## config.mk

```make
export PLATFORM = asap7
export DESIGN_NAME = booth_r8_encode_stage
export DESIGN_NICKNAME = d
export VERILOG_FILES = /design/src/rtl/booth_r8_pkg.sv /design/src/rtl/booth_r8_digit_enc.sv /design/src/rtl/booth_r8_encode_stage.sv
export SDC_FILE = /design/constraint.sdc
export NUM_CORES = 1
export LEC_CHECK = 0
export BUFFER_PORTS_ARGS = -buffer_cell BUFx2_ASAP7_75t_R
export CAP_MARGIN = 20
export CORE_MARGIN = 1
export CORE_UTILIZATION = 35
export CORNER = BC
export CTS_CLUSTER_DIAMETER = 50
export DETAILED_ROUTE_END_ITERATION = 7
export SLEW_MARGIN = 15
export SYNTH_ARGS = -nofsm -noshare
export SYNTH_HDL_FRONTEND = slang
export SYNTH_SLANG_ARGS = --single-unit
```

## constraint.sdc

```tcl
# times in ps, capacitances in fF
create_clock -name CLK -period 1028 [get_ports CLK]
set_input_delay 205.6 -clock CLK [delete_from_list [all_inputs] [get_ports CLK]]
set_output_delay 205.6 -clock CLK [all_outputs]
set_load 5 [all_outputs]
```

## src/rtl/booth_r8_pkg.sv

```systemverilog
// Shared types and constants for the radix-8 Booth encode front end.
package booth_r8_pkg;

    localparam int WIDTH_DEFAULT = 32;

    // One select bundle per digit group: one-hot magnitude plus negate.
    typedef struct packed {
        logic s;
        logic d;
        logic t;
        logic q;
        logic n;
    } sel_t;

    typedef enum logic [2:0] {
        MAG_0 = 3'd0,
        MAG_1 = 3'd1,
        MAG_2 = 3'd2,
        MAG_3 = 3'd3,
        MAG_4 = 3'd4
    } mag_e;

    localparam sel_t SEL_ZERO = '0;

    function automatic int group_cnt(input int width);
        return (width >> 2) + 3;
    endfunction

endpackage

```

## src/rtl/booth_r8_digit_enc.sv

```systemverilog
// Combinational radix-8 Booth digit encoder: 4-bit window -> {s, d, t, q, n}.
module booth_r8_digit_enc
    import booth_r8_pkg::*;
(
    input  logic [3:0] win,
    output sel_t       sel
);

    mag_e mag;

    // NOTE: every combinational output gets a default before the case so no latch is inferred.
    always_comb begin
        mag = MAG_0;
        case (win)
            4'b0000, 4'b1111: mag = MAG_0;
            4'b0001, 4'b0010,
            4'b1101, 4'b1110: mag = MAG_1;
            4'b0011, 4'b0100,
            4'b1011, 4'b1100: mag = MAG_2;
            4'b0101, 4'b0110,
            4'b1001, 4'b1010: mag = MAG_3;
            4'b0111, 4'b1000: mag = MAG_4;
            default:          mag = MAG_0;
        endcase

        sel   = SEL_ZERO;
        sel.s = (mag == MAG_1);
        sel.d = (mag == MAG_2);
        sel.t = (mag == MAG_3);
        sel.q = (mag == MAG_4);
        // Digit zero is never flagged negative, so 4'b1111 yields all-zero selects.
        sel.n = win[3] && (mag != MAG_0);
    end

endmodule

```

## src/rtl/booth_r8_encode_stage.sv

```systemverilog
// Two-stage valid/ready front end: S1 captures operands, S2 holds Booth selects, my and 3*my.
module booth_r8_encode_stage
    import booth_r8_pkg::*;
#(
    parameter int WIDTH     = WIDTH_DEFAULT,
    parameter int GROUP_CNT = group_cnt(WIDTH)
) (
    input  logic                 CLK,
    input  logic                 RST,
    input  logic                 in_valid,
    output logic                 in_ready,
    input  logic [WIDTH-1:0]     mx,
    input  logic [WIDTH-1:0]     my,
    output logic                 out_valid,
    input  logic                 out_ready,
    output logic [GROUP_CNT-1:0] s,
    output logic [GROUP_CNT-1:0] d,
    output logic [GROUP_CNT-1:0] t,
    output logic [GROUP_CNT-1:0] q,
    output logic [GROUP_CNT-1:0] n,
    output logic [WIDTH-1:0]     my_o,
    output logic [WIDTH+1:0]     tmy
);

    localparam int XE_W = 3 * GROUP_CNT + 1;

    logic                 v1_q, v1_d;
    logic [WIDTH-1:0]     mx1_q, mx1_d;
    logic [WIDTH-1:0]     my1_q, my1_d;
    logic                 v2_q, v2_d;
    logic [GROUP_CNT-1:0] s_q, s_d, d_q, d_d, t_q, t_d, q_q, q_d, n_q, n_d;
    logic [WIDTH-1:0]     my_o_q, my_o_d;
    logic [WIDTH+1:0]     tmy_q, tmy_d;

    logic load1, load2;
    logic [XE_W-1:0] xe;
    sel_t enc [GROUP_CNT];

    // x[-1] = 0 at the bottom, zero padding above the MSB keeps the top digit non-negative.
    assign xe = XE_W'({mx1_q, 1'b0});

    for (genvar g = 0; g < GROUP_CNT; g++) begin : g_enc
        booth_r8_digit_enc u_enc (
            .win (xe[3*g +: 4]),
            .sel (enc[g])
        );
    end

    always_comb begin
        load2 = !v2_q || out_ready;
        load1 = !v1_q || load2;

        v1_d   = v1_q;
        mx1_d  = mx1_q;
        my1_d  = my1_q;
        v2_d   = v2_q;
        s_d    = s_q;
        d_d    = d_q;
        t_d    = t_q;
        q_d    = q_q;
        n_d    = n_q;
        my_o_d = my_o_q;
        tmy_d  = tmy_q;

        if (load1) begin
            v1_d = in_valid;
            if (in_valid) begin
                mx1_d = mx;
                my1_d = my;
            end
        end

        if (load2) begin
            v2_d = v1_q;
            if (v1_q) begin
                for (int g = 0; g < GROUP_CNT; g++) begin
                    s_d[g] = enc[g].s;
                    d_d[g] = enc[g].d;
                    t_d[g] = enc[g].t;
                    q_d[g] = enc[g].q;
                    n_d[g] = enc[g].n;
                end
                my_o_d = my1_q;
                tmy_d  = {2'b00, my1_q} + {1'b0, my1_q, 1'b0};
            end
        end
    end

    // NOTE: data registers are reset too because the array input must read zero while reset is held.
    always_ff @(posedge CLK or posedge RST) begin
        if (RST) begin
            v1_q   <= 1'b0;
            mx1_q  <= '0;
            my1_q  <= '0;
            v2_q   <= 1'b0;
            s_q    <= '0;
            d_q    <= '0;
            t_q    <= '0;
            q_q    <= '0;
            n_q    <= '0;
            my_o_q <= '0;
            tmy_q  <= '0;
        end else begin
            // NOTE: non-blocking assignments so every flop samples pre-edge values.
            v1_q   <= v1_d;
            mx1_q  <= mx1_d;
            my1_q  <= my1_d;
            v2_q   <= v2_d;
            s_q    <= s_d;
            d_q    <= d_d;
            t_q    <= t_d;
            q_q    <= q_d;
            n_q    <= n_d;
            my_o_q <= my_o_d;
            tmy_q  <= tmy_d;
        end
    end

    assign in_ready  = load1;
    assign out_valid = v2_q;
    assign s         = s_q;
    assign d         = d_q;
    assign t         = t_q;
    assign q         = q_q;
    assign n         = n_q;
    assign my_o      = my_o_q;
    assign tmy       = tmy_q;

endmodule

```

### Yosys cells after proc, flatten, opt, wreduce, memory -nomap -nowiden

Memory sizes are Yosys's and may differ from the RTL's.
Cells that the tools add are included.
W data, S select, Z words.

| word-level totals | value |
|---|---|
| bits in latches | 0 |
| output and inout bits | 123 |
| ROM bits | 528 |
| memories | 11 |
| bits in registers | 186 |
| word-level logic and storage cells | 93 |
| RAM bits | 0 |
| input port bits | 68 |

Memories:

| memory | depth | width | read ports | clocked after Yosys merged registers in | write ports | line | RTL |
|---|---|---|---|---|---|---|---|
| (no name shown) | 16 | 3 | 1 | 0 | 0 | booth_r8_digit_enc.sv:14 | `case (win)` |
| (no name shown) | 16 | 3 | 1 | 0 | 0 | booth_r8_digit_enc.sv:14 |  |
| (no name shown) | 16 | 3 | 1 | 0 | 0 | booth_r8_digit_enc.sv:14 |  |
| (no name shown) | 16 | 3 | 1 | 0 | 0 | booth_r8_digit_enc.sv:14 |  |
| (no name shown) | 16 | 3 | 1 | 0 | 0 | booth_r8_digit_enc.sv:14 |  |
| (no name shown) | 16 | 3 | 1 | 0 | 0 | booth_r8_digit_enc.sv:14 |  |
| +5 memories | n/a | n/a | n/a | n/a | n/a | n/a |  |

| operators by class | value |
|---|---|
| muxes and demuxes | 0 |
| reduce and logical (&&, ||, !) cells | 26 |
| $mul | 0 |
| $add $sub $neg | 1 |
| bitwise gates (word level) | 0 |
| shift-type cells | 0 |
| divide/modulo/power cells | 0 |
| equal/unequal tests | 44 |
| magnitude comparators | 0 |

Operator list:

| cell | count |
|---|---|
| $eq A3 B2 Y1 const B | 22 |
| $add A32 B33 Y34 | 1 |
| $eq A3 B1 Y1 const B | 11 |
| $eq A3 B3 Y1 const B | 11 |
| $reduce_bool A3 Y1 | 10 |
| $logic_and A1 B1 Y1 | 10 |
| $reduce_and A2 Y1 | 2 |
| $logic_not A1 Y1 | 2 |
| $logic_or A1 B1 Y1 | 2 |

### Depth between registers and ports, before layout

| depth | value |
|---|---|
| depth after elaboration | 4 |
| mapped depth | 9 |
| mapped depth without buffers | 7 |

### By module

A second synthesis with hierarchy kept.

| second synthesis, totals | value |
|---|---|
| cells, all modules | 1330 |
| area, all modules | 179.057 µm² |

By module, submodules not included:

| module | times used | cells an instance | seq. area each (µm²) | area each (µm²) |
|---|---|---|---|---|
| booth_r8_encode_stage | 1 | 1165 | 70.509 | 159.651 |
| booth_r8_digit_enc | 11 | 15 | 0.000 | 1.764 |

### Worst setup path before layout

OpenSTA, ideal clock, no wires.

| path | value |
|---|---|
| path kind | input to output |
| from | input out_ready |
| to | output in_ready |
| required time | 822.4 ps |
| setup slack | 539.4 ps |
| stages on the path | 3 |
| data arrival time | 283.0 ps |
| path buffers | 2 |
| cell sequence | OR3x1 -> BUFx2 -> BUFx2 |

| between the ends | value |
|---|---|
| cells in the longest elaborated chain, start to end | 2 |

Ends and longest elaborated chain:

| item | line | RTL |
|---|---|---|
| start: declaration | booth_r8_encode_stage.sv:15 | `input logic out_ready,` |
| $logic_or A1 B1 Y1 | booth_r8_encode_stage.sv:50 | `load2 = !v2_q \|\| out_ready;` |
| $logic_or A1 B1 Y1 | booth_r8_encode_stage.sv:51 | `load1 = !v1_q \|\| load2;` |
| end: declaration | booth_r8_encode_stage.sv:11 | `output logic in_ready,` |

Every way passes these cells.

### Final worst setup path

| path | value |
|---|---|
| from | input out_ready |
| to | register tmy_q[25], in the netlist tmy[25] |

| between the ends | value |
|---|---|
| cells in the longest elaborated chain, start to end | 2 |

Ends and longest elaborated chain:

| item | line | RTL |
|---|---|---|
| $logic_or A1 B1 Y1 | booth_r8_encode_stage.sv:50 |  |
| $reduce_and A2 Y1 (no source line) | n/a |  |
| end signal: assignment | booth_r8_encode_stage.sv:115 | `tmy_q <= tmy_d;` |
| end: declaration | booth_r8_encode_stage.sv:33 | `logic [WIDTH+1:0] tmy_q, tmy_d;` |

Every way passes these cells.
A chain may end at the register's enable or synchronous reset.

==> metrics list <==
- Run status: finished clean
- The wire-length estimate of the detail-placed layout is ~2900 µm.
- Kind of end point of the critical path: register
* Routability congestion estimate from global placement: between 0.5 and 0.6
- Delay of the slowest cell on the worst path: 88 ps
* Number of synthesized register bits: roughly 190
* Number of antenna diodes: 0
* CTS H-Tree Depth: 4
* Count of final max-slew check failures: 0
* Number of endpoints with negative hold slack in the final report: 0
- Of the total power, registers draw 0.344.
* Async set-reset flop share out of synthesis: 1.000
- In this run, placement finished with an instance count of ~1.7k.
* Routed WL: ~4000 µm
* Number of design-rule violations left by the first detailed-router iteration: between 200 and 300
* Cell Int Power: 742.6 µW
- Number of clock sinks seen by CTS: 185
- For the pin with the worst max-slew slack, the measured transition is around 220 ps.
- Instance count of the mapped netlist: roughly 1.2k
- After layout, the minimum clock period comes to approximately 500 ps.
- Synthesis warning total: 1
- Combinational fraction of design power: 0.410
- The net count of the finished layout is around 1.6k.
- After synthesis, the cell types taking the most area are DFFASRHQNx1_ASAP7_75t_R (41%), OA21x2_ASAP7_75t_R (10%), AO21x1_ASAP7_75t_R (5.5%), OR3x1_ASAP7_75t_R (4.3%), XNOR2x2_ASAP7_75t_R (4.2%).
- Setup repair after global routing missed its margin: no
- Clock network fraction of design power: 0.246
- Along the worst path, the maximum fanout reaches 58.
- The tightest min-delay check is of the register to register type.
* Clock latency reported for the late side of the worst-skew pair: around 63 ps
- Setup Fix Bufs, Post-CTS: 0
- The share of the Yosys chip area taken by registers is 0.4117.
- Overall overflow remaining after global route: 0
* Yosys top cell by area: DFFASRHQNx1_ASAP7_75t_R
- Fraction of final layout cells sized beyond drive strength 1: 0.3518
- Width of the die: between 20 and 25 µm
- TritonCTS built the clock tree.
- Maximum number of pins on one net before global-route repair: 95
* Number of max-cap violations: 0
* Floorplan die area: between 500 and 600 µm²
- Clock-pin slew was measured on the worst setup and hold paths at 11 ps.
* Length of the first detailed-routing pass in iterations: 4
- Post-CTS repair changed the size of 0 cells.
- Initial core utilization: 0.3535
- Die height: ~24 µm
- Between clock sinks in the finished design, the worst skew comes to 7.002 ps.
- The critical path goes through BUFx2, NOR2x1, OR2x2, BUFx3, OR5x1, AND4x2.
- Setup-violating endpoint count in the final report: 0
- Footprint of the multi-input gates: 83.70 µm²
- VDD sags by at most 2.064 mV.
* Power per standard cell area: between 6000 and 7000 nW/µm²
* Core region area: between 400 and 500 µm²
- Net switching power: ~450 µW
- In this run the mean area of a mapped cell was 0.1364 µm².
- From synthesis to final layout, the design area changed by 15.31%.
- Setup slack on the critical path of the routed design comes to roughly 540 ps.
- The number of global-route vias before repair came to between 10k and 15k.
* Req. time, crit path: 1069 ps
- Total global routing track utilization: 0.08349
- First-pass GRT wire length: between 6000 and 7000 µm
* Static leakage power: ~0.10 µW
- WS Path Type: input port to register
- Row generation in the floorplan step produced 81 rows.
- Max Clock Freq: a little over 2 GHz
- The layout has 2491 filler cells.
* Count of input and output buffers: ~190
- Remaining antenna violation count: 0
- Dividing the detail-routed via count by the number of cells gives around 7.3.
* Vias: ~12k
- The most used flip-flop cell after synthesis is DFFASRHQNx1_ASAP7_75t_R.
- Cell with the biggest individual delay on the critical path: NOR2x1_ASAP7_75t_R
- The clock passes through at most 2 buffers.
* Launching element type of the critical path: input port
- Cts bufs inserted: 17
- The sequential cells in the finished layout cover a total of approximately 70 µm².
- Root buffer cell: BUFx8_ASAP7_75t_R
- Switching power as a share of total power: 0.3795
- For this run, design rule violations remaining after detail routing come to 0.
* Signal arrival time at the worst endpoint: ~530 ps
* Total power of the final layout: 1197 µW
- Summing every instance area after synthesis gives roughly 170 µm².
- Setup Slack @ Placement: 432.4 ps
- Accumulated negative setup slack: 0 ps
- The number of different library cells used by synthesis comes to 43.
* Drt wl/cell: approximately 2.4 µm
- Count of hold-fix buffers inserted at cts: 0
* Final worst-path cycle share: 0.4782
- Filler-free cell count of the finished design: about 1.7k
- During I/O placement, the number of pins put on the boundary was approximately 190.
* Yosys top cell area share: 0.4117
- Measured against its own limit, the worst slew margin works out to 0.3191.
logic make-up (layout without fill, tap and decap cells):
logic type,Yosys count,after routing,share of synthesized area
AND/OR/NAND/NOR,308,308,0.1715
other,2,186,0.0005136
AO/OA/AOI/OAI,398,398,0.2506
flip-flops,185,185,0.4117
XOR/XNOR,72,72,0.06856
buffers and inverters,284,400,0.09706
power by group through the flow:
| stage | clock network (µW) | logic (µW) | registers (µW) |
|---|---|---|---|
| 2_1_floorplan | 0 | 442 | 378 |
| 3_3_place_gp | 0 | 489 | 417 |
| 3_5_place_dp | 0 | 492 | 417 |
| 4_1_cts | 301 | 493 | 412 |
| 5_1_grt | 308 | 513 | 417 |
| 6_report | 295 | 491 | 412 |
registers in the layout, summed over array words and instances (netlist names), 10 cells and up:
name   cells
d         11
mx1_q     32
my1_q     32
my_o      32
n         10
q         11
s         11
t         11
tmy       33
cell usage after synthesis, types with 13 or more instances:
library cell / count
OR5x1_ASAP7_75t_R: 24
OA22x2_ASAP7_75t_R: 15
XOR2x2_ASAP7_75t_R: 18
OA21x2_ASAP7_75t_R: 170
OR4x1_ASAP7_75t_R: 19
BUFx3_ASAP7_75t_R: 14
OAI21x1_ASAP7_75t_R: 43
BUFx2_ASAP7_75t_R: 93
AO21x1_ASAP7_75t_R: 107
AND4x1_ASAP7_75t_R: 20
AND3x1_ASAP7_75t_R: 23
INVx1_ASAP7_75t_R: 161
DFFASRHQNx1_ASAP7_75t_R: 185
XNOR2x2_ASAP7_75t_R: 45
AND2x2_ASAP7_75t_R: 29
NAND2x1_ASAP7_75t_R: 77
OAI22x1_ASAP7_75t_R: 13
OR3x1_ASAP7_75t_R: 84
routing by layer:
metal / up-vias / global-route usage / wire length [µm]
M1: 4620 / - / -
M6: 0 / 0 / 0
M4: 141 / 0.02434 / 350
M7: - / 0 / 0
M2: 7021 / 0.2110 / 1708
M3: 717 / 0.1520 / 1831
M5: 0 / 0.02550 / 141
path summary, 6_finish.rpt:
path | startpoint | cells after the start | end | slack (ps)
min in group asynchronous | RST | 2 | my_o[26]$_DFFE_PP0P_ | 159
max reg2reg | out_valid$_DFFE_PP0P_ | 6 | tmy[26]$_DFFE_PP0P_ | 637
min reg2reg | n[6]$_DFFE_PP0P_ | 1 | n[6]$_DFFE_PP0P_ | 38
min | n[6]$_DFFE_PP0P_ | 1 | n[6]$_DFFE_PP0P_ | 38
max | out_ready | 6 | tmy[25]$_DFFE_PP0P_ | 536
max in group asynchronous | RST | 4 | mx1_q[11]$_DFFE_PP0P_ | 646
cells in the final DEF (no fill, tap or decap), types with 2 or more instances in the layout:
master                   synthesis  routed
AND2x2_ASAP7_75t_R              29      29
AND3x1_ASAP7_75t_R              23      23
AND4x1_ASAP7_75t_R              20      20
AND5x1_ASAP7_75t_R               5       5
AO21x1_ASAP7_75t_R             107     107
AO221x1_ASAP7_75t_R              8       8
AO22x1_ASAP7_75t_R               9       9
AOI21x1_ASAP7_75t_R              8       8
AOI22x1_ASAP7_75t_R              5       5
BUFx12_ASAP7_75t_R               0       2
BUFx16f_ASAP7_75t_R              0      18
BUFx2_ASAP7_75t_R               93     191
BUFx3_ASAP7_75t_R               14       7
BUFx8_ASAP7_75t_R                0       3
DFFASRHQNx1_ASAP7_75t_R        185     185
INVx1_ASAP7_75t_R              161     160
INVx2_ASAP7_75t_R                8       8
INVx3_ASAP7_75t_R                0       6
INVx4_ASAP7_75t_R                0       2
INVx5_ASAP7_75t_R                0       2
NAND2x1_ASAP7_75t_R             77      76
NOR2x1_ASAP7_75t_R               8       7
NOR3x1_ASAP7_75t_R              10      10
OA211x2_ASAP7_75t_R             10      10
OA21x2_ASAP7_75t_R             170     170
OA22x2_ASAP7_75t_R              15      15
OA31x2_ASAP7_75t_R               3       3
OA33x2_ASAP7_75t_R               3       3
OAI21x1_ASAP7_75t_R             43      43
OAI22x1_ASAP7_75t_R             13      13
OR2x2_ASAP7_75t_R                5       5
OR3x1_ASAP7_75t_R               84      84
OR4x1_ASAP7_75t_R               19      19
OR5x1_ASAP7_75t_R               24      24
TIEHIx1_ASAP7_75t_R              1     185
XNOR2x1_ASAP7_75t_R              9       9
XNOR2x2_ASAP7_75t_R             45      45
XOR2x2_ASAP7_75t_R              18      18
worst max-delay path, delay by kind of cell:
kind / cells / cell delay, ps
AND/OR/NAND/NOR: 4 / 214
buffers and inverters: 2 / 78
cell type report:
class                           count  area share
Clock buffer                       23     0.03192
Clock inverter                      9    0.003786
Inverter                          169     0.03838
Multi-Input combinational cell    778      0.4261
Sequential cell                   185      0.3570
Tap cell                          162     0.02405
Tie cell                          186     0.04142
Timing Repair Buffer              199     0.07727
per-stage QoR:
step | cell area [µm²] | util | hold WS [ps]
floorplan | 178.4 | - | 36.87
global placement | 188.8 | 0.3918 | 38.06
detailed placement | 188.8 | 0.3918 | 38.15
CTS | 195.8 | 0.4063 | 38.38
global route | 196.4 | 0.4076 | 39.27
finish | 196.4 | 0.4076 | 38.10
(Power assumes the default switching activity.)
